Note: the PDK is modified. The flow below ran on IHP SG13G2 with a modified .lib file, in which the cells' delays, pin capacitances and power were randomly rescaled. The results are therefore not those of the original IHP SG13G2. The other PDK files (.lef, .gds, wire RC) are unchanged.

### config.mk
export PLATFORM = ihp-sg13g2
export DESIGN_NAME = abh_seq
export DESIGN_NICKNAME = d
export VERILOG_FILES = /design/src/rtl/abh_seq.sv
export SDC_FILE = /design/constraint.sdc
export NUM_CORES = 1
export LEC_CHECK = 0
export BUFFER_PORTS_ARGS = -buffer_cell sg13g2_buf_1
export CORE_UTILIZATION = 25
export DETAILED_ROUTE_END_ITERATION = 8
export LIB_FILES = /design/modified/sg13g2_stdcell_typ_1p20V_25C.lib
export PLACE_DENSITY = 0.41
export SYNTH_ARGS = -nofsm -noshare
export SYNTH_HDL_FRONTEND = slang
export SYNTH_SLANG_ARGS = --single-unit
### constraint.sdc
create_clock -name clk -period 2.17 [get_ports clk]
set_clock_uncertainty 0.15 [all_clocks]
set_input_delay 0.434 -clock clk [delete_from_list [all_inputs] [get_ports clk]]
set_output_delay 0.434 -clock clk [all_outputs]
set_load 0.005 [all_outputs]
### src/rtl/abh_seq.sv
// -----------------------------------------------------------------------------
// abh_seq -- address-bus-high cycle sequencer for the 65C02 core.
//
// Takes one addressing request from the microcode engine and steers the ABH
// datapath for one or two cycles. A page-cross fix-up cycle is added
// automatically for indexed and branch addressing. After reset it runs the
// two-cycle reset-vector sequence, which forces ABH to FF.
//
// Handshake: start is a request strobe. It is taken on a rising edge only
// when busy=0 and rdy=1. done is high for exactly one cycle, the final
// cycle of a request, and only while rdy=1. With rdy=0 the sequencer holds
// its state and keeps presenting the same datapath operation.
//
// Ports
//   clk, rst_n       clock, asynchronous active-low reset
//   start            request strobe (accepted only when busy=0)
//   mode[2:0]        addressing mode, latched when start is accepted
//   pc_upd, pc_inc   PC-high load / increment flags, latched with start
//   rdy              memory ready, 0 = stall
//   abl_co           carry out of the low-address adder (same cycle)
//   back             branch offset negative, latched with start
//   op[2:0]          ABH operation: 0xx=00+CI, 100=ABH+CI, 101=ABH+FF+CI,
//                    110=PCH+CI, 111=DB+CI
//   ci, ff           ABH carry-in, force ABH to FF
//   ld_pc, inc_pc    load PCH from ABH, increment applied with that load
//   busy, done       request in progress, final-cycle pulse
//   penalty          current cycle is a fix-up cycle
//   fix_cnt          saturating count of fix-up cycles issued
//   dbg_state        current sequencer state, for observation
// -----------------------------------------------------------------------------
module abh_seq #(
  parameter int CNT_W = 8
) (
  input  logic             clk,
  input  logic             rst_n,
  input  logic             start,
  input  logic [2:0]       mode,
  input  logic             pc_upd,
  input  logic             pc_inc,
  input  logic             rdy,
  input  logic             abl_co,
  input  logic             back,
  output logic [2:0]       op,
  output logic             ci,
  output logic             ff,
  output logic             ld_pc,
  output logic             inc_pc,
  output logic             busy,
  output logic             done,
  output logic             penalty,
  output logic [CNT_W-1:0] fix_cnt,
  output logic [2:0]       dbg_state
);

  typedef enum logic [2:0] {
    S_IDLE  = 3'd0,
    S_VEC0  = 3'd1,
    S_VEC1  = 3'd2,
    S_ISSUE = 3'd3,
    S_FIX   = 3'd4
  } state_t;

  localparam logic [2:0] OP_ZERO = 3'b000;
  localparam logic [2:0] OP_ABH  = 3'b100;
  localparam logic [2:0] OP_ABHF = 3'b101;
  localparam logic [2:0] OP_PCH  = 3'b110;
  localparam logic [2:0] OP_DB   = 3'b111;

  localparam logic [2:0] M_PC_NEXT = 3'b000;
  localparam logic [2:0] M_ZPAGE   = 3'b001;
  localparam logic [2:0] M_STACK   = 3'b010;
  localparam logic [2:0] M_ABS     = 3'b011;
  localparam logic [2:0] M_ABS_IDX = 3'b100;
  localparam logic [2:0] M_BRANCH  = 3'b101;
  localparam logic [2:0] M_VECTOR  = 3'b110;
  localparam logic [2:0] M_HOLD    = 3'b111;

  localparam logic [CNT_W-1:0] CNT_MAX = {CNT_W{1'b1}};
  localparam logic [CNT_W-1:0] CNT_ONE = {{(CNT_W-1){1'b0}}, 1'b1};

  state_t           r_state;
  logic [2:0]       r_mode;
  logic             r_pc_upd;
  logic             r_pc_inc;
  logic             r_back;
  logic             r_fix_dn;   // pending fix-up goes down a page (ABH-1)
  logic [CNT_W-1:0] r_fix_cnt;

  logic             w_final;    // this state ends the request when rdy=1
  logic             w_need_fix; // ISSUE must be followed by a fix-up cycle
  logic             w_fix_dn;   // direction of that fix-up cycle

  // ---------------------------------------------------------------------------
  // Output / decision decode. Everything here depends only on the current
  // state, latched request fields and live inputs, so a stalled cycle keeps
  // presenting the same operation and the fix-up decision is taken from
  // abl_co in whichever cycle rdy finally goes high.
  // ---------------------------------------------------------------------------
  always_comb begin
    op         = OP_ABH;
    ci         = 1'b0;
    ff         = 1'b0;
    busy       = 1'b1;
    penalty    = 1'b0;
    w_final    = 1'b0;
    w_need_fix = 1'b0;
    w_fix_dn   = 1'b0;

    case (r_state)
      S_VEC0: begin
        ff = 1'b1;
      end

      S_VEC1: begin
        ff = 1'b1;
      end

      S_IDLE: begin
        busy = 1'b0;
      end

      S_ISSUE: begin
        case (r_mode)
          M_PC_NEXT: begin
            op      = OP_PCH;
            ci      = abl_co;
            w_final = 1'b1;
          end
          M_ZPAGE: begin
            op      = OP_ZERO;
            w_final = 1'b1;
          end
          M_STACK: begin
            op      = OP_ZERO;
            ci      = 1'b1;
            w_final = 1'b1;
          end
          M_ABS: begin
            op      = OP_DB;
            w_final = 1'b1;
          end
          M_ABS_IDX: begin
            op         = OP_DB;
            w_need_fix = abl_co;
            w_final    = ~abl_co;
          end
          M_BRANCH: begin
            // Forward branch crossing up, or backward branch without a
            // borrow-cancelling carry, lands on the neighbouring page.
            op         = OP_ABH;
            w_need_fix = r_back ^ abl_co;
            w_fix_dn   = r_back;
            w_final    = ~(r_back ^ abl_co);
          end
          M_VECTOR: begin
            ff      = 1'b1;
            w_final = 1'b1;
          end
          M_HOLD: begin
            w_final = 1'b1;
          end
          default: begin
            w_final = 1'b1;
          end
        endcase
      end

      S_FIX: begin
        penalty = 1'b1;
        w_final = 1'b1;
        if (r_fix_dn) begin
          op = OP_ABHF;   // ABH + FF = ABH - 1
          ci = 1'b0;
        end else begin
          op = OP_ABH;
          ci = 1'b1;      // ABH + 1
        end
      end

      default: begin
        ff = 1'b1;
      end
    endcase
  end

  // The vector sequence signals completion in VEC1 but never loads PC.
  assign done      = rdy & (w_final | (r_state == S_VEC1));
  assign ld_pc     = rdy & w_final & r_pc_upd;
  assign inc_pc    = rdy & w_final & r_pc_upd & r_pc_inc;
  assign fix_cnt   = r_fix_cnt;
  assign dbg_state = r_state;

  // ---------------------------------------------------------------------------
  // State register. Nothing advances while rdy=0, including request
  // acceptance in IDLE and the fix-up counter.
  // ---------------------------------------------------------------------------
  always_ff @(posedge clk or negedge rst_n) begin
    if (!rst_n) begin
      r_state   <= S_VEC0;
      r_mode    <= 3'b000;
      r_pc_upd  <= 1'b0;
      r_pc_inc  <= 1'b0;
      r_back    <= 1'b0;
      r_fix_dn  <= 1'b0;
      r_fix_cnt <= '0;
    end else if (rdy) begin
      case (r_state)
        S_VEC0: r_state <= S_VEC1;
        S_VEC1: r_state <= S_IDLE;
        S_IDLE: begin
          if (start) begin
            r_mode   <= mode;
            r_pc_upd <= pc_upd;
            r_pc_inc <= pc_inc;
            r_back   <= back;
            r_state  <= S_ISSUE;
          end
        end
        S_ISSUE: begin
          if (w_need_fix) begin
            r_fix_dn <= w_fix_dn;
            r_state  <= S_FIX;
          end else begin
            r_state  <= S_IDLE;
          end
        end
        S_FIX: begin
          if (r_fix_cnt != CNT_MAX) begin
            r_fix_cnt <= r_fix_cnt + CNT_ONE;
          end
          r_state <= S_IDLE;
        end
        default: r_state <= S_VEC0;
      endcase
    end
  end

endmodule
### ihp-sg13g2_excerpts/config.mk
# From ihp-sg13g2/config.mk (excerpt)
# The design's config.mk overrides what is set with ?=.
export DONT_USE_CELLS += \
sg13g2_lgcp_1 \
sg13g2_sighold \
sg13g2_slgcp_1 \
sg13g2_dfrbp_2
export CORE_MARGIN ?= 17.5
export PLACE_DENSITY ?= 0.65
export MIN_ROUTING_LAYER    ?= Metal2
export MAX_ROUTING_LAYER    ?= Metal5
### ihp-sg13g2_excerpts/tech.lef
# From ihp-sg13g2/lef/sg13g2_tech.lef (excerpt)
LAYER Metal1
  TYPE ROUTING ;
  DIRECTION HORIZONTAL ;
  PITCH 0.42 ;
  WIDTH 0.16 ;
END Metal1
LAYER Metal2
  TYPE ROUTING ;
  DIRECTION VERTICAL ;
  PITCH 0.48 ;
  WIDTH 0.20 ;
END Metal2
LAYER Metal3
  TYPE ROUTING ;
  DIRECTION HORIZONTAL ;
  PITCH 0.42 ;
  WIDTH 0.20 ;
END Metal3
LAYER Metal4
  TYPE ROUTING ;
  DIRECTION VERTICAL ;
  PITCH 0.48 ;
  WIDTH 0.20 ;
END Metal4
LAYER Metal5
  TYPE ROUTING ;
  DIRECTION HORIZONTAL ;
  PITCH 0.42 ;
  WIDTH 0.20 ;
END Metal5
# From ihp-sg13g2/lef/sg13g2_stdcell.lef (excerpt)
SITE CoreSite
  CLASS CORE ;
  SIZE 0.48 BY 3.78 ;
END CoreSite
### ihp-sg13g2_excerpts/setRC.tcl
# From ihp-sg13g2/setRC.tcl (excerpt)
# Resistance in kohm and capacitance in pF, per um of wire. Final timing uses extracted values instead.
set_layer_rc -layer Metal2 -resistance 2.53519E-03 -capacitance 1.69121E-04
set_layer_rc -layer Metal3 -resistance 1.54329E-03 -capacitance 1.82832E-04
set_layer_rc -layer Metal4 -resistance 6.31424E-04 -capacitance 1.66454E-04
set_layer_rc -layer Metal5 -resistance 6.84051E-04 -capacitance 8.57431E-05
set_wire_rc -signal -resistance 2.07259E-03 -capacitance 1.73072E-04
set_wire_rc -clock -resistance 2.48603E-03 -capacitance 1.44812E-04
### ihp-sg13g2_excerpts/modified/cells.lib
/* Modified .lib (not the original IHP SG13G2 values) */
/* Excerpt of the modified library that the flow read. It holds, for a selection of cell families,
   the type with the most instances after synthesis (run 1). It also covers part of the worst setup
   path after synthesis (run 1). Delay tables are given for some arcs of that path, cut to the rows
   and columns near its slews and loads. Of an arc's conditions, only those that set its delay on
   the path are kept. The other tables are samples, cut to their first index points. Other cells,
   attributes and tables are omitted. */
/* /design/modified/sg13g2_stdcell_typ_1p20V_25C.lib (modified) */
library (sg13g2_stdcell_typ_1p20V_25C) {
  delay_model : table_lookup;
  capacitive_load_unit (1,pf);
  leakage_power_unit : "1pW";
  time_unit : "1ns";
  voltage_unit : "1V";
  nom_voltage : 1.2;
  power_lut_template (POWER_7x7ds1) {
    variable_1 : input_transition_time;
    variable_2 : total_output_net_capacitance;
  }
  lu_table_template (TIMING_DELAY_7x7ds1) {
    variable_1 : input_net_transition;
    variable_2 : total_output_net_capacitance;
  }
  power_lut_template (passive_POWER_7x1ds1) {
    variable_1 : input_transition_time;
  }
  cell (sg13g2_a21oi_1) {
    area : 9.072;
    cell_leakage_power : 100.74;
    pin (Y) {
      direction : "output";
      function : "!((A1*A2)+B1)";
      internal_power () {
        related_pin : "B1";
        rise_power (POWER_7x7ds1) {
          index_1 ("0.0186, 0.0966, 0.174");
          index_2 ("0.001, 0.0234");
          values ( \
            "0.00196225, 0.00235377", \
            "0.00191024, 0.00213601", \
            "0.00204499, 0.00206903" \
          );
        }
      }
    }
    pin (A1) {
      direction : "input";
      capacitance : 0.00198919;
    }
    pin (A2) {
      direction : "input";
      capacitance : 0.00201266;
    }
    pin (B1) {
      direction : "input";
      capacitance : 0.00189967;
    }
  }
  cell (sg13g2_a221oi_1) {
    area : 14.5152;
    pin (Y) {
      direction : "output";
      function : "!((A1*A2)+(B1*B2)+C1)";
      timing () {
        related_pin : "B2";
        timing_sense : negative_unate;
        timing_type : combinational;
        when : "(A1 * !A2 * B1 * !C1)";
        cell_rise (TIMING_DELAY_7x7ds1) {
          index_1 ("0.0186, 0.0966");
          index_2 ("0.001, 0.0234, 0.039");
          values ( \
            "0.135243, 0.386694, 0.559633", \
            "0.171696, 0.425363, 0.598722" \
          );
        }
      }
    }
    pin (A1) {
      direction : "input";
      capacitance : 0.00195792;
    }
    pin (A2) {
      direction : "input";
      capacitance : 0.00198163;
    }
    pin (B1) {
      direction : "input";
      capacitance : 0.00193019;
    }
    pin (B2) {
      direction : "input";
      capacitance : 0.00199359;
    }
    pin (C1) {
      direction : "input";
      capacitance : 0.00188489;
    }
  }
  cell (sg13g2_and2_1) {
    area : 9.072;
    cell_leakage_power : 99.0792;
    pin (X) {
      direction : "output";
      function : "(A*B)";
      timing () {
        related_pin : "A";
        timing_sense : positive_unate;
        timing_type : combinational;
        cell_fall (TIMING_DELAY_7x7ds1) {
          index_1 ("0.0966, 0.174, 0.3294");
          index_2 ("0.001, 0.0234");
          values ( \
            "0.168183, 0.275356", \
            "0.207295, 0.317464", \
            "0.262109, 0.37912" \
          );
        }
      }
      timing () {
        related_pin : "B";
        timing_sense : positive_unate;
        timing_type : combinational;
        cell_rise (TIMING_DELAY_7x7ds1) {
          index_1 ("0.174, 0.3294");
          index_2 ("0.001, 0.0234");
          values ( \
            "0.229748, 0.3622", \
            "0.286604, 0.423776" \
          );
        }
      }
    }
    pin (A) {
      direction : "input";
      capacitance : 0.00190692;
    }
    pin (B) {
      direction : "input";
      capacitance : 0.00190209;
    }
  }
  cell (sg13g2_buf_1) {
    area : 7.2576;
    cell_leakage_power : 60.6744;
    pin (X) {
      direction : "output";
      function : "A";
      timing () {
        related_pin : "A";
        timing_sense : positive_unate;
        timing_type : combinational;
        cell_rise (TIMING_DELAY_7x7ds1) {
          index_1 ("0.0186, 0.0966");
          index_2 ("0.001, 0.0234");
          values ( \
            "0.0646112, 0.14991", \
            "0.107867, 0.193996" \
          );
        }
      }
    }
    pin (A) {
      direction : "input";
      capacitance : 0.00169754;
    }
  }
  cell (sg13g2_dfrbpq_1) {
    area : 48.9888;
    cell_leakage_power : 265.468;
    pin (Q) {
      direction : "output";
      function : "IQ";
      timing () {
        related_pin : "CLK";
        timing_sense : non_unate;
        timing_type : rising_edge;
        cell_rise (TIMING_DELAY_7x7ds1) {
          index_1 ("0.0186, 0.0966");
          index_2 ("0.001, 0.0234, 0.039");
          values ( \
            "0.292303, 0.41431, 0.495311", \
            "0.362561, 0.485643, 0.566861" \
          );
        }
      }
    }
    pin (CLK) {
      direction : "input";
      capacitance : 0.00210496;
      internal_power () {
        rise_power (passive_POWER_7x1ds1) {
          index_1 ("0.0186, 0.0966");
          values ( \
            "0.0142504, 0.013752" \
          );
        }
      }
    }
    pin (D) {
      direction : "input";
      capacitance : 0.00107891;
    }
    pin (RESET_B) {
      direction : "input";
      capacitance : 0.00386586;
    }
    ff (IQ,IQN) {
      clear : "RESET_B'";
      clocked_on : "CLK";
      next_state : "D";
    }
  }
  cell (sg13g2_inv_1) {
    area : 5.4432;
    cell_leakage_power : 28.3514;
    pin (Y) {
      direction : "output";
      function : "!(A)";
      timing () {
        related_pin : "A";
        timing_sense : negative_unate;
        timing_type : combinational;
        cell_rise (TIMING_DELAY_7x7ds1) {
          index_1 ("0.0186, 0.0966");
          index_2 ("0.001, 0.0234");
          values ( \
            "0.0411294, 0.169794", \
            "0.0796668, 0.254758" \
          );
        }
      }
    }
    pin (A) {
      direction : "input";
      capacitance : 0.00283878;
    }
  }
  cell (sg13g2_mux2_1) {
    area : 18.144;
    cell_leakage_power : 108.389;
    pin (X) {
      direction : "output";
      function : "(!S*A0)+(S*A1)";
      timing () {
        related_pin : "A0";
        timing_sense : positive_unate;
        timing_type : combinational;
        cell_rise (TIMING_DELAY_7x7ds1) {
          index_1 ("0.0186, 0.0966, 0.174");
          index_2 ("0.001, 0.0234");
          values ( \
            "0.115866, 0.219437", \
            "0.16795, 0.272008", \
            "0.203392, 0.308761" \
          );
        }
      }
      internal_power () {
        related_pin : "S";
        rise_power (POWER_7x7ds1) {
          index_1 ("0.0186, 0.0966, 0.174");
          index_2 ("0.001, 0.0234, 0.039");
          values ( \
            "0.0120721, 0.0125783, 0.0126149", \
            "0.0119506, 0.0124312, 0.0125088", \
            "0.0119091, 0.0122955, 0.0123774" \
          );
        }
      }
    }
    pin (A0) {
      direction : "input";
      capacitance : 0.00194638;
    }
    pin (A1) {
      direction : "input";
      capacitance : 0.00201923;
    }
    pin (S) {
      direction : "input";
      capacitance : 0.00353522;
    }
  }
  cell (sg13g2_nand2_1) {
    area : 7.2576;
    cell_leakage_power : 47.1224;
    pin (Y) {
      direction : "output";
      function : "!(A*B)";
    }
    pin (A) {
      direction : "input";
      capacitance : 0.00282821;
    }
    pin (B) {
      direction : "input";
      capacitance : 0.00291856;
    }
  }
  cell (sg13g2_nand3b_1) {
    area : 12.7008;
    pin (Y) {
      direction : "output";
      function : "!(!A_N*B*C)";
      timing () {
        related_pin : "B";
        timing_sense : negative_unate;
        timing_type : combinational;
        cell_fall (TIMING_DELAY_7x7ds1) {
          index_1 ("0.0966, 0.174");
          index_2 ("0.001, 0.0234");
          values ( \
            "0.098854, 0.275646", \
            "0.119579, 0.313589" \
          );
        }
      }
    }
    pin (A_N) {
      direction : "input";
      capacitance : 0.00217811;
    }
    pin (B) {
      direction : "input";
      capacitance : 0.00291363;
    }
    pin (C) {
      direction : "input";
      capacitance : 0.00293004;
    }
  }
  cell (sg13g2_nor2_1) {
    area : 7.2576;
    cell_leakage_power : 61.3634;
    pin (Y) {
      direction : "output";
      function : "!(A+B)";
      timing () {
        related_pin : "A";
        timing_sense : negative_unate;
        timing_type : combinational;
        cell_rise (TIMING_DELAY_7x7ds1) {
          index_1 ("0.0186, 0.0966");
          index_2 ("0.001, 0.0234, 0.039");
          values ( \
            "0.0666972, 0.274938, 0.417687", \
            "0.104321, 0.324424, 0.467652" \
          );
        }
      }
    }
    pin (A) {
      direction : "input";
      capacitance : 0.00215888;
    }
    pin (B) {
      direction : "input";
      capacitance : 0.00207253;
    }
  }
  cell (sg13g2_o21ai_1) {
    area : 9.072;
    cell_leakage_power : 107.644;
    pin (Y) {
      direction : "output";
      function : "!((A1+A2)*B1)";
      timing () {
        related_pin : "A1";
        timing_sense : negative_unate;
        timing_type : combinational;
        cell_rise (TIMING_DELAY_7x7ds1) {
          index_1 ("0.0186, 0.0966");
          index_2 ("0.001, 0.0234");
          values ( \
            "0.0868939, 0.290715", \
            "0.123953, 0.332842" \
          );
        }
      }
    }
    pin (A1) {
      direction : "input";
      capacitance : 0.00236009;
    }
    pin (A2) {
      direction : "input";
      capacitance : 0.00233842;
    }
    pin (B1) {
      direction : "input";
      capacitance : 0.00224674;
    }
  }
  cell (sg13g2_or4_1) {
    area : 14.5152;
    cell_leakage_power : 69.501;
    pin (X) {
      direction : "output";
      function : "(A+B+C+D)";
      timing () {
        related_pin : "A";
        timing_sense : positive_unate;
        timing_type : combinational;
        cell_rise (TIMING_DELAY_7x7ds1) {
          index_1 ("0.0186, 0.0966, 0.174");
          index_2 ("0.001, 0.0234");
          values ( \
            "0.091868, 0.18658", \
            "0.150457, 0.24496", \
            "0.190943, 0.287126" \
          );
        }
      }
    }
    pin (A) {
      direction : "input";
      capacitance : 0.00181149;
    }
    pin (B) {
      direction : "input";
      capacitance : 0.001748;
    }
    pin (C) {
      direction : "input";
      capacitance : 0.00172507;
    }
    pin (D) {
      direction : "input";
      capacitance : 0.0016676;
    }
  }
  cell (sg13g2_xor2_1) {
    area : 14.5152;
    cell_leakage_power : 105.346;
    pin (X) {
      direction : "output";
      function : "(A^B)";
      timing () {
        related_pin : "A";
        timing_sense : non_unate;
        timing_type : combinational;
        cell_rise (TIMING_DELAY_7x7ds1) {
          index_1 ("0.0186, 0.0966");
          index_2 ("0.001, 0.0234");
          values ( \
            "0.0745823, 0.242147", \
            "0.110921, 0.284184" \
          );
        }
      }
    }
    pin (A) {
      direction : "input";
      capacitance : 0.00557291;
    }
    pin (B) {
      direction : "input";
      capacitance : 0.00498154;
    }
  }
}
(results with the modified .lib)
* Cells and area after synthesis (run 1), for the excerpt's cell types
** Cells by type
- dfrbpq_1 :: count 18, area 881.8 sq um
- nand2_1 :: count 10, area 72.6 sq um
- a21oi_1 :: count 9, area 81.6 sq um
- inv_1 :: count 9, area 49.0 sq um
- mux2_1 :: count 8, area 145.2 sq um
- nor2_1 :: count 8, area 58.1 sq um
- o21ai_1 :: count 6, area 54.4 sq um
- nand3b_1 :: count 4, area 50.8 sq um
- and2_1 :: count 3, area 27.2 sq um
- buf_1 :: count 3, area 21.8 sq um
- or4_1 :: count 2, area 29.0 sq um
- xor2_1 :: count 2, area 29.0 sq um
- a221oi_1 :: count 1, area 14.5 sq um
- other types (14) :: count 26, area 315.7 sq um
- total :: count 109, area 1830.7 sq um

* Slew, load and delay along the worst setup path after synthesis (run 1)
Ideal clock, no wire load.
** Launch
- Path kind :: reg-to-output
- Clock arrival at the launching flip-flop :: 0.0000 ns
** Arcs
- dfrbpq_1 :: pins CLK->Q, edge in and out rise->rise, slew at the input 0.0000 ns, fanout 7, output load 0.0204 pF, cell delay 0.3811 ns
- nand3b_1 :: pins B->Y, edge in and out rise->fall, slew at the input 0.1715 ns, fanout 7, output load 0.0168 pF, cell delay 0.2549 ns
- and2_1 :: pins A->X, edge in and out fall->fall, slew at the input 0.2118 ns, fanout 1, output load 0.0020 pF, cell delay 0.2254 ns
- a221oi_1 :: pins B2->Y, edge in and out fall->rise, slew at the input 0.0464 ns, fanout 2, output load 0.0069 pF, cell delay 0.2152 ns
- and2_1 :: pins B->X, edge in and out rise->rise, slew at the input 0.1968 ns, fanout 1, output load 0.0050 pF, cell delay 0.2619 ns
** End of the path
- Arrival :: 1.3384 ns
- Data required time :: 1.5860 ns
- Setup slack :: 0.2476 ns

(results with the modified .lib)
==> flow_summary.ini, run 1 <==
[outcome]
outcome = finished clean

[sta]
finalCritPeriodShare_pct = 98.00
final.min_clock_period_ns = 2.127
slew_headroom_pct = 85.44
final_hold_viol_count = 0
slew_viol_final = 0
fmax_ghz = 0.4702
rsz0062_at_grt = true
tightestPinTransition_ns = 0.3651
setup_viol = 0
drv_fanout = 0

[routing]
wl_metal3_um = 1632
via_per_inst = 5.548
drt_iter0_markers = 61
drcViolationCount = 0
drt.antenna.violating_nets = 0
num_vias = 932
post_drt_wl_per_cell_um = 22.58
metal2_length_um = 2122
wl_metal4_um = 39
routed_wl_um = 3793
drt_pre_antenna_iters = 4

[critical_path]
slowest_delay_ns = 0.37
start_kind = flop
ff2ff_path_depth = 8
worstSetupStartpoint = dbg_state[1]$_DFFE_PN0P_
setup.worst_path.end = inc_pc
path_delay_family = simple AND/OR/NAND/NOR gates
critPathBufInv = 1
r2r-end = fix_cnt[6]$_DFFE_PN0P_
worstReg2RegStart = dbg_state[1]$_DFFE_PN0P_
worst_setup_path_end_kind = output pin
ff2ff_setup_slack_ns = 0.12
cp.depth = 5
path_cells = nand3b_1 -> and2_1 -> a221oi_1 -> and2_1 -> buf_1
path_class = flop to output pin
worstPathArrival_ns = 1.54
crit_top_cell = and2_1
cp_max_fo = 4
crit_slowest_cell = dfrbpq_2
worstPathRequired_ns = 1.59

[synthesis]
yosys-top-cells-count = dfrbpq_1, nand2_1, a21oi_1, inv_1
synth_top_flop_cell = dfrbpq_1
yosysWarnings = 1
synth_top_cell_area_share_pct = 48.17
synth-seq-area-share_pct = 48.17
yosysTopAreaCell = dfrbpq_1
syn-instance-count = 109
synthTopCellsByArea = dfrbpq_1, mux2_1, a21oi_1, nand2_1, nor2_1
avgSynthCellArea_um2 = 16.80
syn_nets = 120
synth_area_um2 = 1831
synthDistinctLibCells = 27
yosysMostFrequentCell = dfrbpq_1
ys_ff_latch = 18

[die]
die_h_um = 120.6
rows = 22
die-area_um2 = 14540
tap_cells = 0
initial_core_util_pct = 25.91
io_pins = 32
die_x_um = 120.6
core_area_um2 = 7065

[cts]
cts_hold_buf = 0
cts_buffers = 5
htree_levels = 2
cts_tree = done
cts_sinks = 18
cts_buffer_depth = 2
clkSlewWorstSetupHoldPaths_ns = 0.05
clk_latency_ns = 0.23
cts_root_buf = buf_4

[finish]
utilization_pct = 32.69
final_cells = 168
area.growth.synth_to_final_pct = 26.16
drive_gt1_share_pct = 11.90
antenna_cells = 0
final_nets = 179

[grt]
grt_max_degree = 9
antenna_found_initial = 0
overflow = 0
grt_usage_pct = 3.877
grt_pass1_vias = 962
grt_pass1_wl_um = 6033

[placed_design]
dpl.cell_count = 149
place_congestion = 0.4787
io_buffers = 31
dp_hpwl_um = 3103

[power]
p_total_mw = 1.145
power_density_nw_per_um2 = 495.7
ir_worst_vdd_v = 0.002824
p_leak_nw = 211.9

[hold_path]
min-delay-path-class = primary input to flop

[job]
drv_cap = 0
==> layer usage <==
| metal | track usage, % | share of wire (%) | vias up |
|---|---|---|---|
| Metal3 | 5.984 | 43 | 13 |
| Metal4 | 0 | 1.0 | 0 |
| Metal1 | - | - | 517 |
| Metal5 | 0 | 0 | - |
| Metal2 | 9.997 | 56 | 402 |
==> state kept, by name, summed over array words and instances, names as in the netlist <==
name,count
fix_cnt,8
dbg_state,3
r_mode,3
r_back,1
r_fix_dn,1
r_pc_inc,1
r_pc_upd,1
==> metrics by stage <==
stage / setup WS (ns) / instance area [um2] / hold slack [ns] / TNS (ns)
after floorplan: 0.2476 / 1831 / 0.3288 / 0
after detailed placement: 0.1404 / 2105 / 0.3744 / 0
after global routing: -0.1067 / 2310 / 0.3153 / -0.1237
after CTS: 0.002645 / 2279 / 0.3166 / 0
final: 0.04335 / 2310 / 0.3273 / 0
after global placement: 0.1767 / 2105 / 0.3658 / 0
==> layout by cell type, fill, tap and decap left out, types with 2 or more instances in the layout <==
cell type / n
a21o_1: 4
nand3b_1: 4
and2_1: 3
nand2_1: 9
dfrbpq_2: 3
nand4_1: 4
or4_1: 2
buf_1: 52
o21ai_1: 6
and4_1: 2
xor2_1: 2
a21oi_1: 9
mux2_1: 8
nor2_1: 7
buf_4: 5
nand2b_1: 3
nor4_1: 2
inv_1: 9
buf_2: 6
dfrbpq_1: 15
nor2b_2: 2
==> power breakdown <==
group          internal [mW]  switching [mW]
combinational          0.138          0.0976
clock                  0.129          0.0611
sequential             0.693          0.0267
total                  0.959           0.185
==> worst reg2reg max path, stage delays in order, from the launching register on <==
cell,delay (ns)
dfrbpq_2,0.37
nand3b_1,0.18
buf_1,0.12
buf_1,0.08
buf_1,0.08
buf_2,0.10
nor3_2,0.16
and3_1,0.33
mux2_1,0.26
==> worst min path at each step <==
| stage | slack (ns) | cells past startpoint | from | endpoint |
|---|---|---|---|---|
| after floorplan | 0.33 | 2 | r_fix_dn$_DFFE_PN0P_ | r_fix_dn$_DFFE_PN0P_ |
| after global placement | 0.37 | 2 | r_mode[0]$_DFFE_PN0P_ | r_fix_dn$_DFFE_PN0P_ |
| after detailed placement | 0.37 | 2 | r_fix_dn$_DFFE_PN0P_ | r_fix_dn$_DFFE_PN0P_ |
| after CTS | 0.32 | 2 | mode[0] | r_mode[0]$_DFFE_PN0P_ |
| after global routing | 0.32 | 2 | mode[0] | r_mode[0]$_DFFE_PN0P_ |
| final | 0.33 | 2 | pc_upd | r_pc_upd$_DFFE_PN0P_ |
==> timing repair <==
item,CTS,global route
gates resized for setup,4,6
pin swaps,3,4
setup buffers,10,4
setup endpoints to repair,3,5
==> logic make-up (layout without fill, tap and decap cells) <==
kind of cell / after synthesis / after routing / share of synthesized area, %
AO/OA/AOI/OAI: 21 / 21 / 11.59
XOR/XNOR: 3 / 3 / 2.379
buffers and inverters: 13 / 72 / 5.154
flip-flops: 18 / 18 / 48.17
multiplexers: 9 / 9 / 9.019
AND/OR/NAND/NOR: 45 / 45 / 23.69
==> area by class of cell <==
class                   instances  area [um2]
fillers                       496        4756
flip-flops and latches         18       887.2
multi-input cells              78       869.1
repair buffers                 56       413.7
clock buffers                   7       90.72
inverters                       9       48.99
Note: power is estimated with default switching activity, not from simulation.
==> run 2: changes to the inputs <==
- CORE_ASPECT_RATIO: default -> 0.8
(results with the modified .lib)
==> run 2 against run 1 <==
Count of clock-buffer cells in the layout stayed put. Global-route usage grew 0.14 points. Setup slack got worse by 0.030 ns. Core utilization shrank 0.13 points.
==> flow_summary.ini, run 2 (synthesis gave the netlist of run 1 again) <==
[cts]
cts_tree = done
htree_levels = 2
cts_hold_buf = 0
cts_buffers = 5
cts_root_buf = buf_4
cts_sinks = 18
cts_buffer_depth = 2
clk_latency_ns = 0.24
clkSlewWorstSetupHoldPaths_ns = 0.05

[power]
power_density_nw_per_um2 = 510.1
ir_worst_vdd_v = 0.005178
p_leak_nw = 206.0

[finish]
final_cell_mix = buf_1, dfrbpq_1, nand2_1, a21oi_1
antenna_cells = 0
final_common_cell = buf_1
largest_reg_flops = 8
final_nets = 168
area.growth.synth_to_final_pct = 21.41
final_area_um2 = 2223
drive_gt1_share_pct = 10.83

[die]
die_x_um = 130.7
tap_cells = 0
die_h_um = 111.5
io_pins = 32
rows = 19
die-area_um2 = 14580
core_area_um2 = 6826
initial_core_util_pct = 26.82

[placed_design]
io_buffers = 31
dpl-instance-area_um2 = 2076
dpl_worst_slack_ns = 0.1932
place_congestion = 0.4858
dp_hpwl_um = 3091

[sta]
rsz0062_at_grt = true
final_hold_viol_count = 0
final.min_clock_period_ns = 2.156
setup_viol = 0
layout_setup_ws_ns = 0.01364
drv_fanout = 0
tightestPinTransition_ns = 0.3628
slew_viol_final = 0
finalCritPeriodShare_pct = 99.37
fmax_ghz = 0.4637
slew_headroom_pct = 85.53
whs_ns = 0.3274

[job]
drv_cap = 0

[routing]
drt.antenna.violating_nets = 0
num_vias = 887
post_drt_wl_per_cell_um = 24.62
routed_wl_um = 3865
via_per_inst = 5.650
drt_iter0_markers = 73
drt_pre_antenna_iters = 4
drcViolationCount = 0

[critical_path]
worstPathArrival_ns = 1.57
cp_max_fo = 6
worst_setup_path_end_kind = output pin
path_class = flop to output pin
start_kind = flop
worstPathRequired_ns = 1.59

[grt]
overflow = 0
antenna_found_initial = 0
grt_max_degree = 9
grt_pass1_vias = 972
grt_pass1_wl_um = 6422
grt_usage_pct = 4.020

[hold_path]
min-delay-path-class = primary input to flop

[outcome]
outcome = finished clean
[run 2: area by class of cell]
type                            count  area [um2]
Clock buffer                        7       90.72
Fill cell                         470        4603
Sequential cell                    18       885.4
Multi-Input combinational cell     78       865.5
Timing Repair Buffer               45       330.2
Inverter                            9       50.80
[run 2: timing repair]
| item | CTS | global route |
|---|---|---|
| setup endpoints to repair | 2 | 7 |
| setup buffers | 0 | 5 |
| gates resized for setup | 3 | 5 |
| pin swaps | 0 | 3 |
[run 2: stage by stage]
step            TNS, ns  total power [mW]  util (%)  instances
2_1_floorplan         0            0.8667         -        109
3_5_place_dp          0            0.9423     30.41        145
6_report              0             1.134     32.56        157
4_1_cts        -0.07821             1.139     31.84        152
5_1_grt         -0.3283             1.194     32.56        157
3_3_place_gp          0            0.9410     30.41        145
[run 2: report_power, final]
group	switching, mW	internal, mW
Sequential	0.0265	0.692
Clock	0.0629	0.129
Combinational	0.0931	0.131
[run 2: worst paths after layout]
| path | from | end | slack (ns) | cells after the start |
|---|---|---|---|---|
| max | dbg_state[2]$_DFFE_PN0P_ | inc_pc | 0.01 | 5 |
| min in group asynchronous | rst_n | dbg_state[0]$_DFFE_PN1P_ | 0.56 | 1 |
| min | back | r_back$_DFFE_PN0P_ | 0.33 | 2 |
| max reg2reg | dbg_state[2]$_DFFE_PN0P_ | fix_cnt[6]$_DFFE_PN0P_ | 0.23 | 5 |
| min reg2reg | r_mode[0]$_DFFE_PN0P_ | r_fix_dn$_DFFE_PN0P_ | 0.40 | 2 |
| max in group asynchronous | rst_n | fix_cnt[7]$_DFFE_PN0P_ | 0.99 | 2 |
[run 2: routing by layer]
layer	track usage (%)	wire, um	up-vias	share of wire, %
Metal1	-	-	494	-
Metal2	10.08	2041	387	53
Metal3	6.494	1788	6	46
Metal4	0	36	0	0.93
Metal5	0	0	-	0
[run 2: worst max-delay path, cell delays in order, from the launching register on]
cell and delay (ns):
dfrbpq_2 0.40, nand3b_1 0.15, buf_2 0.18, a221oi_1 0.24, and2_1 0.24, buf_1 0.11
==> run 3: changes to the inputs <==
- ABC_AREA: default -> 1
(results with the modified .lib)
==> run 3 against run 2 <==
Via count rose by 10%. Count of clock-buffer cells in the layout did not move. Register-to-register slack improved by 0.03 ns. Sequential share of layout area fell by 1.1 points. Combinational power rose by 55%. Worst hold slack got worse by 0.042 ns. Largest cell class unchanged.
==> flow_summary.ini, run 3 <==
[synthesis]
synthTopCellsByArea = dfrbpq_1, nand2_1, a21oi_1, nand3_1, nor2_1
ys_ff_latch = 18
yosysWarnings = 1
syn_nets = 140
yosys-top-cells-count = nand2_1, dfrbpq_1, inv_1
avgSynthCellArea_um2 = 14.11
yosysMostFrequentCell = nand2_1
synth_top_cell_area_share_pct = 48.45
yosysTopAreaCell = dfrbpq_1
synth_top_flop_cell = dfrbpq_1
syn-instance-count = 129
synth_area_um2 = 1820
synth-seq-area-share_pct = 48.45
synthDistinctLibCells = 20

[sta]
finalCritPeriodShare_pct = 94.17
tns_ns = 0
fmax_ghz = 0.4894
layout_setup_ws_ns = 0.1266
tightestPinTransition_ns = 0.3033
whs_ns = 0.2850
final_hold_viol_count = 0
final.min_clock_period_ns = 2.043
setup_viol = 0
drv_fanout = 0
slew_viol_final = 0
rsz0062_at_grt = true
slew_headroom_pct = 87.91

[finish]
final_common_cell = buf_1
utilization_pct = 33.68
drive_gt1_share_pct = 16.30
largest_reg_flops = 8
final_cell_mix = buf_1, nand2_1, inv_1
area.growth.synth_to_final_pct = 26.32
final_nets = 195
final_area_um2 = 2299
antenna_cells = 0

[routing]
drt.antenna.violating_nets = 0
drt_pre_antenna_iters = 4
drt_iter0_markers = 43
post_drt_wl_per_cell_um = 21.42
num_vias = 978
wl_metal4_um = 19
metal2_length_um = 1968
drcViolationCount = 0
via_per_inst = 5.315
routed_wl_um = 3942
wl_metal3_um = 1954

[placed_design]
place_congestion = 0.4946
dpl-instance-area_um2 = 2125
io_buffers = 31
dpl_worst_slack_ns = 0.1530
dp_hpwl_um = 3114

[power]
p_leak_nw = 201.4
pwr-share-comb_pct = 25.6
clock_power_share_pct = 14.9
power_density_nw_per_um2 = 591.8
switching_share_pct = 21.89
p_sw_mw = 0.2978
ir_worst_vdd_v = 0.003436
p_seq_share_pct = 59.5
internal-power_mw = 1.062

[critical_path]
worstReg2RegStart = dbg_state[0]$_DFFE_PN1P_
cp_max_fo = 5
path_class = flop to output pin
start_kind = flop
worst_setup_path_end_kind = output pin
crit_top_cell = nor2_2
crit_slowest_cell = dfrbpq_2
worstPathRequired_ns = 1.59
worstPathArrival_ns = 1.46
worstSetupStartpoint = dbg_state[0]$_DFFE_PN1P_
slowest_delay_ns = 0.42
path_delay_family = simple AND/OR/NAND/NOR gates
path_cells = inv_8 -> nor2_2 -> nand2_2 -> nor2_2 -> a21oi_2 -> nor3_1 -> buf_2
critPathBufInv = 2

[die]
core_area_um2 = 6826
die_h_um = 111.3
die-area_um2 = 14510
initial_core_util_pct = 26.66
tap_cells = 0
io_pins = 32
die_x_um = 130.4
rows = 19

[grt]
grt_max_degree = 9
grt_usage_pct = 4.044
grt.metal3_usage_pct = 6.954
grt_util_metal2_pct = 9.563
grt_pass1_vias = 1023
grtUsagemetal4_pct = 0
overflow = 0
busiest_layer = Metal2
antenna_found_initial = 0
grt_pass1_wl_um = 6285

[cts]
cts_buffers = 5
clkSlewWorstSetupHoldPaths_ns = 0.05
cts_tree = done
cts_hold_buf = 0
cts_root_buf = buf_4
clk_latency_ns = 0.25
cts_buffer_depth = 2
cts_sinks = 18
htree_levels = 2

[hold_path]
hold_path.startpoint = pc_upd
min-delay-path-class = primary input to flop

[outcome]
outcome = finished clean

[job]
drv_cap = 0
run 3: changes by cell type after synthesis, moves of 3 or more:
| cell | change |
|---|---|
| nand3_1 | +12 |
| nor2_2 | +3 |
| a21oi_1 | +5 |
| and2_1 | -3 |
| mux2_1 | -6 |
| a21o_1 | -4 |
| inv_1 | +9 |
| nand2_1 | +13 |
| nor2_1 | +7 |
| nand2b_1 | -3 |
| nand3b_1 | -3 |
run 3: power groups by stage:
| stage | clock network (mW) | registers (mW) | logic (mW) |
|---|---|---|---|
| after floorplan | 0 | 0.808 | 0.174 |
| after global placement | 0 | 0.804 | 0.320 |
| after detailed placement | 0 | 0.806 | 0.322 |
| final | 0.203 | 0.810 | 0.348 |
| after global routing | 0.227 | 0.819 | 0.392 |
| after CTS | 0.213 | 0.803 | 0.322 |
run 3: worst register-to-register path: stages, from the launching register on:
cell and delay, ns:
dfrbpq_2 0.42, inv_8 0.09, nor2_2 0.13, nand2_2 0.09
nor2_2 0.10, buf_1 0.21, buf_1 0.21, nand2_2 0.15
xnor2_1 0.14
run 3: cell type report:
class	instances	area [um2]
Clock buffer	7	90.72
Multi-Input combinational cell	90	831.0
Sequential cell	18	890.9
Inverter	20	127.0
Fill cell	486	4527
Timing Repair Buffer	49	359.3
run 3: path summary, 6_finish.rpt:
path,to,depth (start not counted),slack [ns]
worst max-delay path,inc_pc,7,0.13
worst min-delay path,r_pc_upd$_DFFE_PN0P_,3,0.29
worst max register to register,fix_cnt[0]$_DFFE_PN0P_,8,0.26
worst min register to register,r_fix_dn$_DFFE_PN0P_,2,0.40
max in group asynchronous,fix_cnt[5]$_DFFE_PN0P_,2,1.05
min in group asynchronous,fix_cnt[3]$_DFFE_PN0P_,1,0.40
run 3: layer usage:
metal	vias to the layer above	share of wire (%)
Metal1	541	-
Metal2	429	50
Metal3	8	50
Metal4	0	0.48
Metal5	-	0
run 3: stage by stage:
stage / std cells / power (mW)
5_1_grt: 184 / 1.438
4_1_cts: 178 / 1.338
2_1_floorplan: 129 / 0.9821
6_report: 184 / 1.360
3_3_place_gp: 171 / 1.124
3_5_place_dp: 171 / 1.128
run 3: cells by family (layout without fill, tap and decap cells):
group / after synthesis / in the layout / share of synthesized area, %
xor+xnor: 4 / 4 / 3.190
mux: 2 / 2 / 1.994
flops: 18 / 18 / 48.45
buf+inv: 21 / 76 / 7.178
compound gates: 22 / 22 / 10.97
simple gates: 62 / 62 / 28.22
run 3: repair_timing:
| item | in CTS | in global routing |
|---|---|---|
| gates resized for setup | 4 | 11 |
| setup endpoints to repair | 4 | 6 |
| setup buffers | 0 | 6 |
| pin swaps | 0 | 3 |
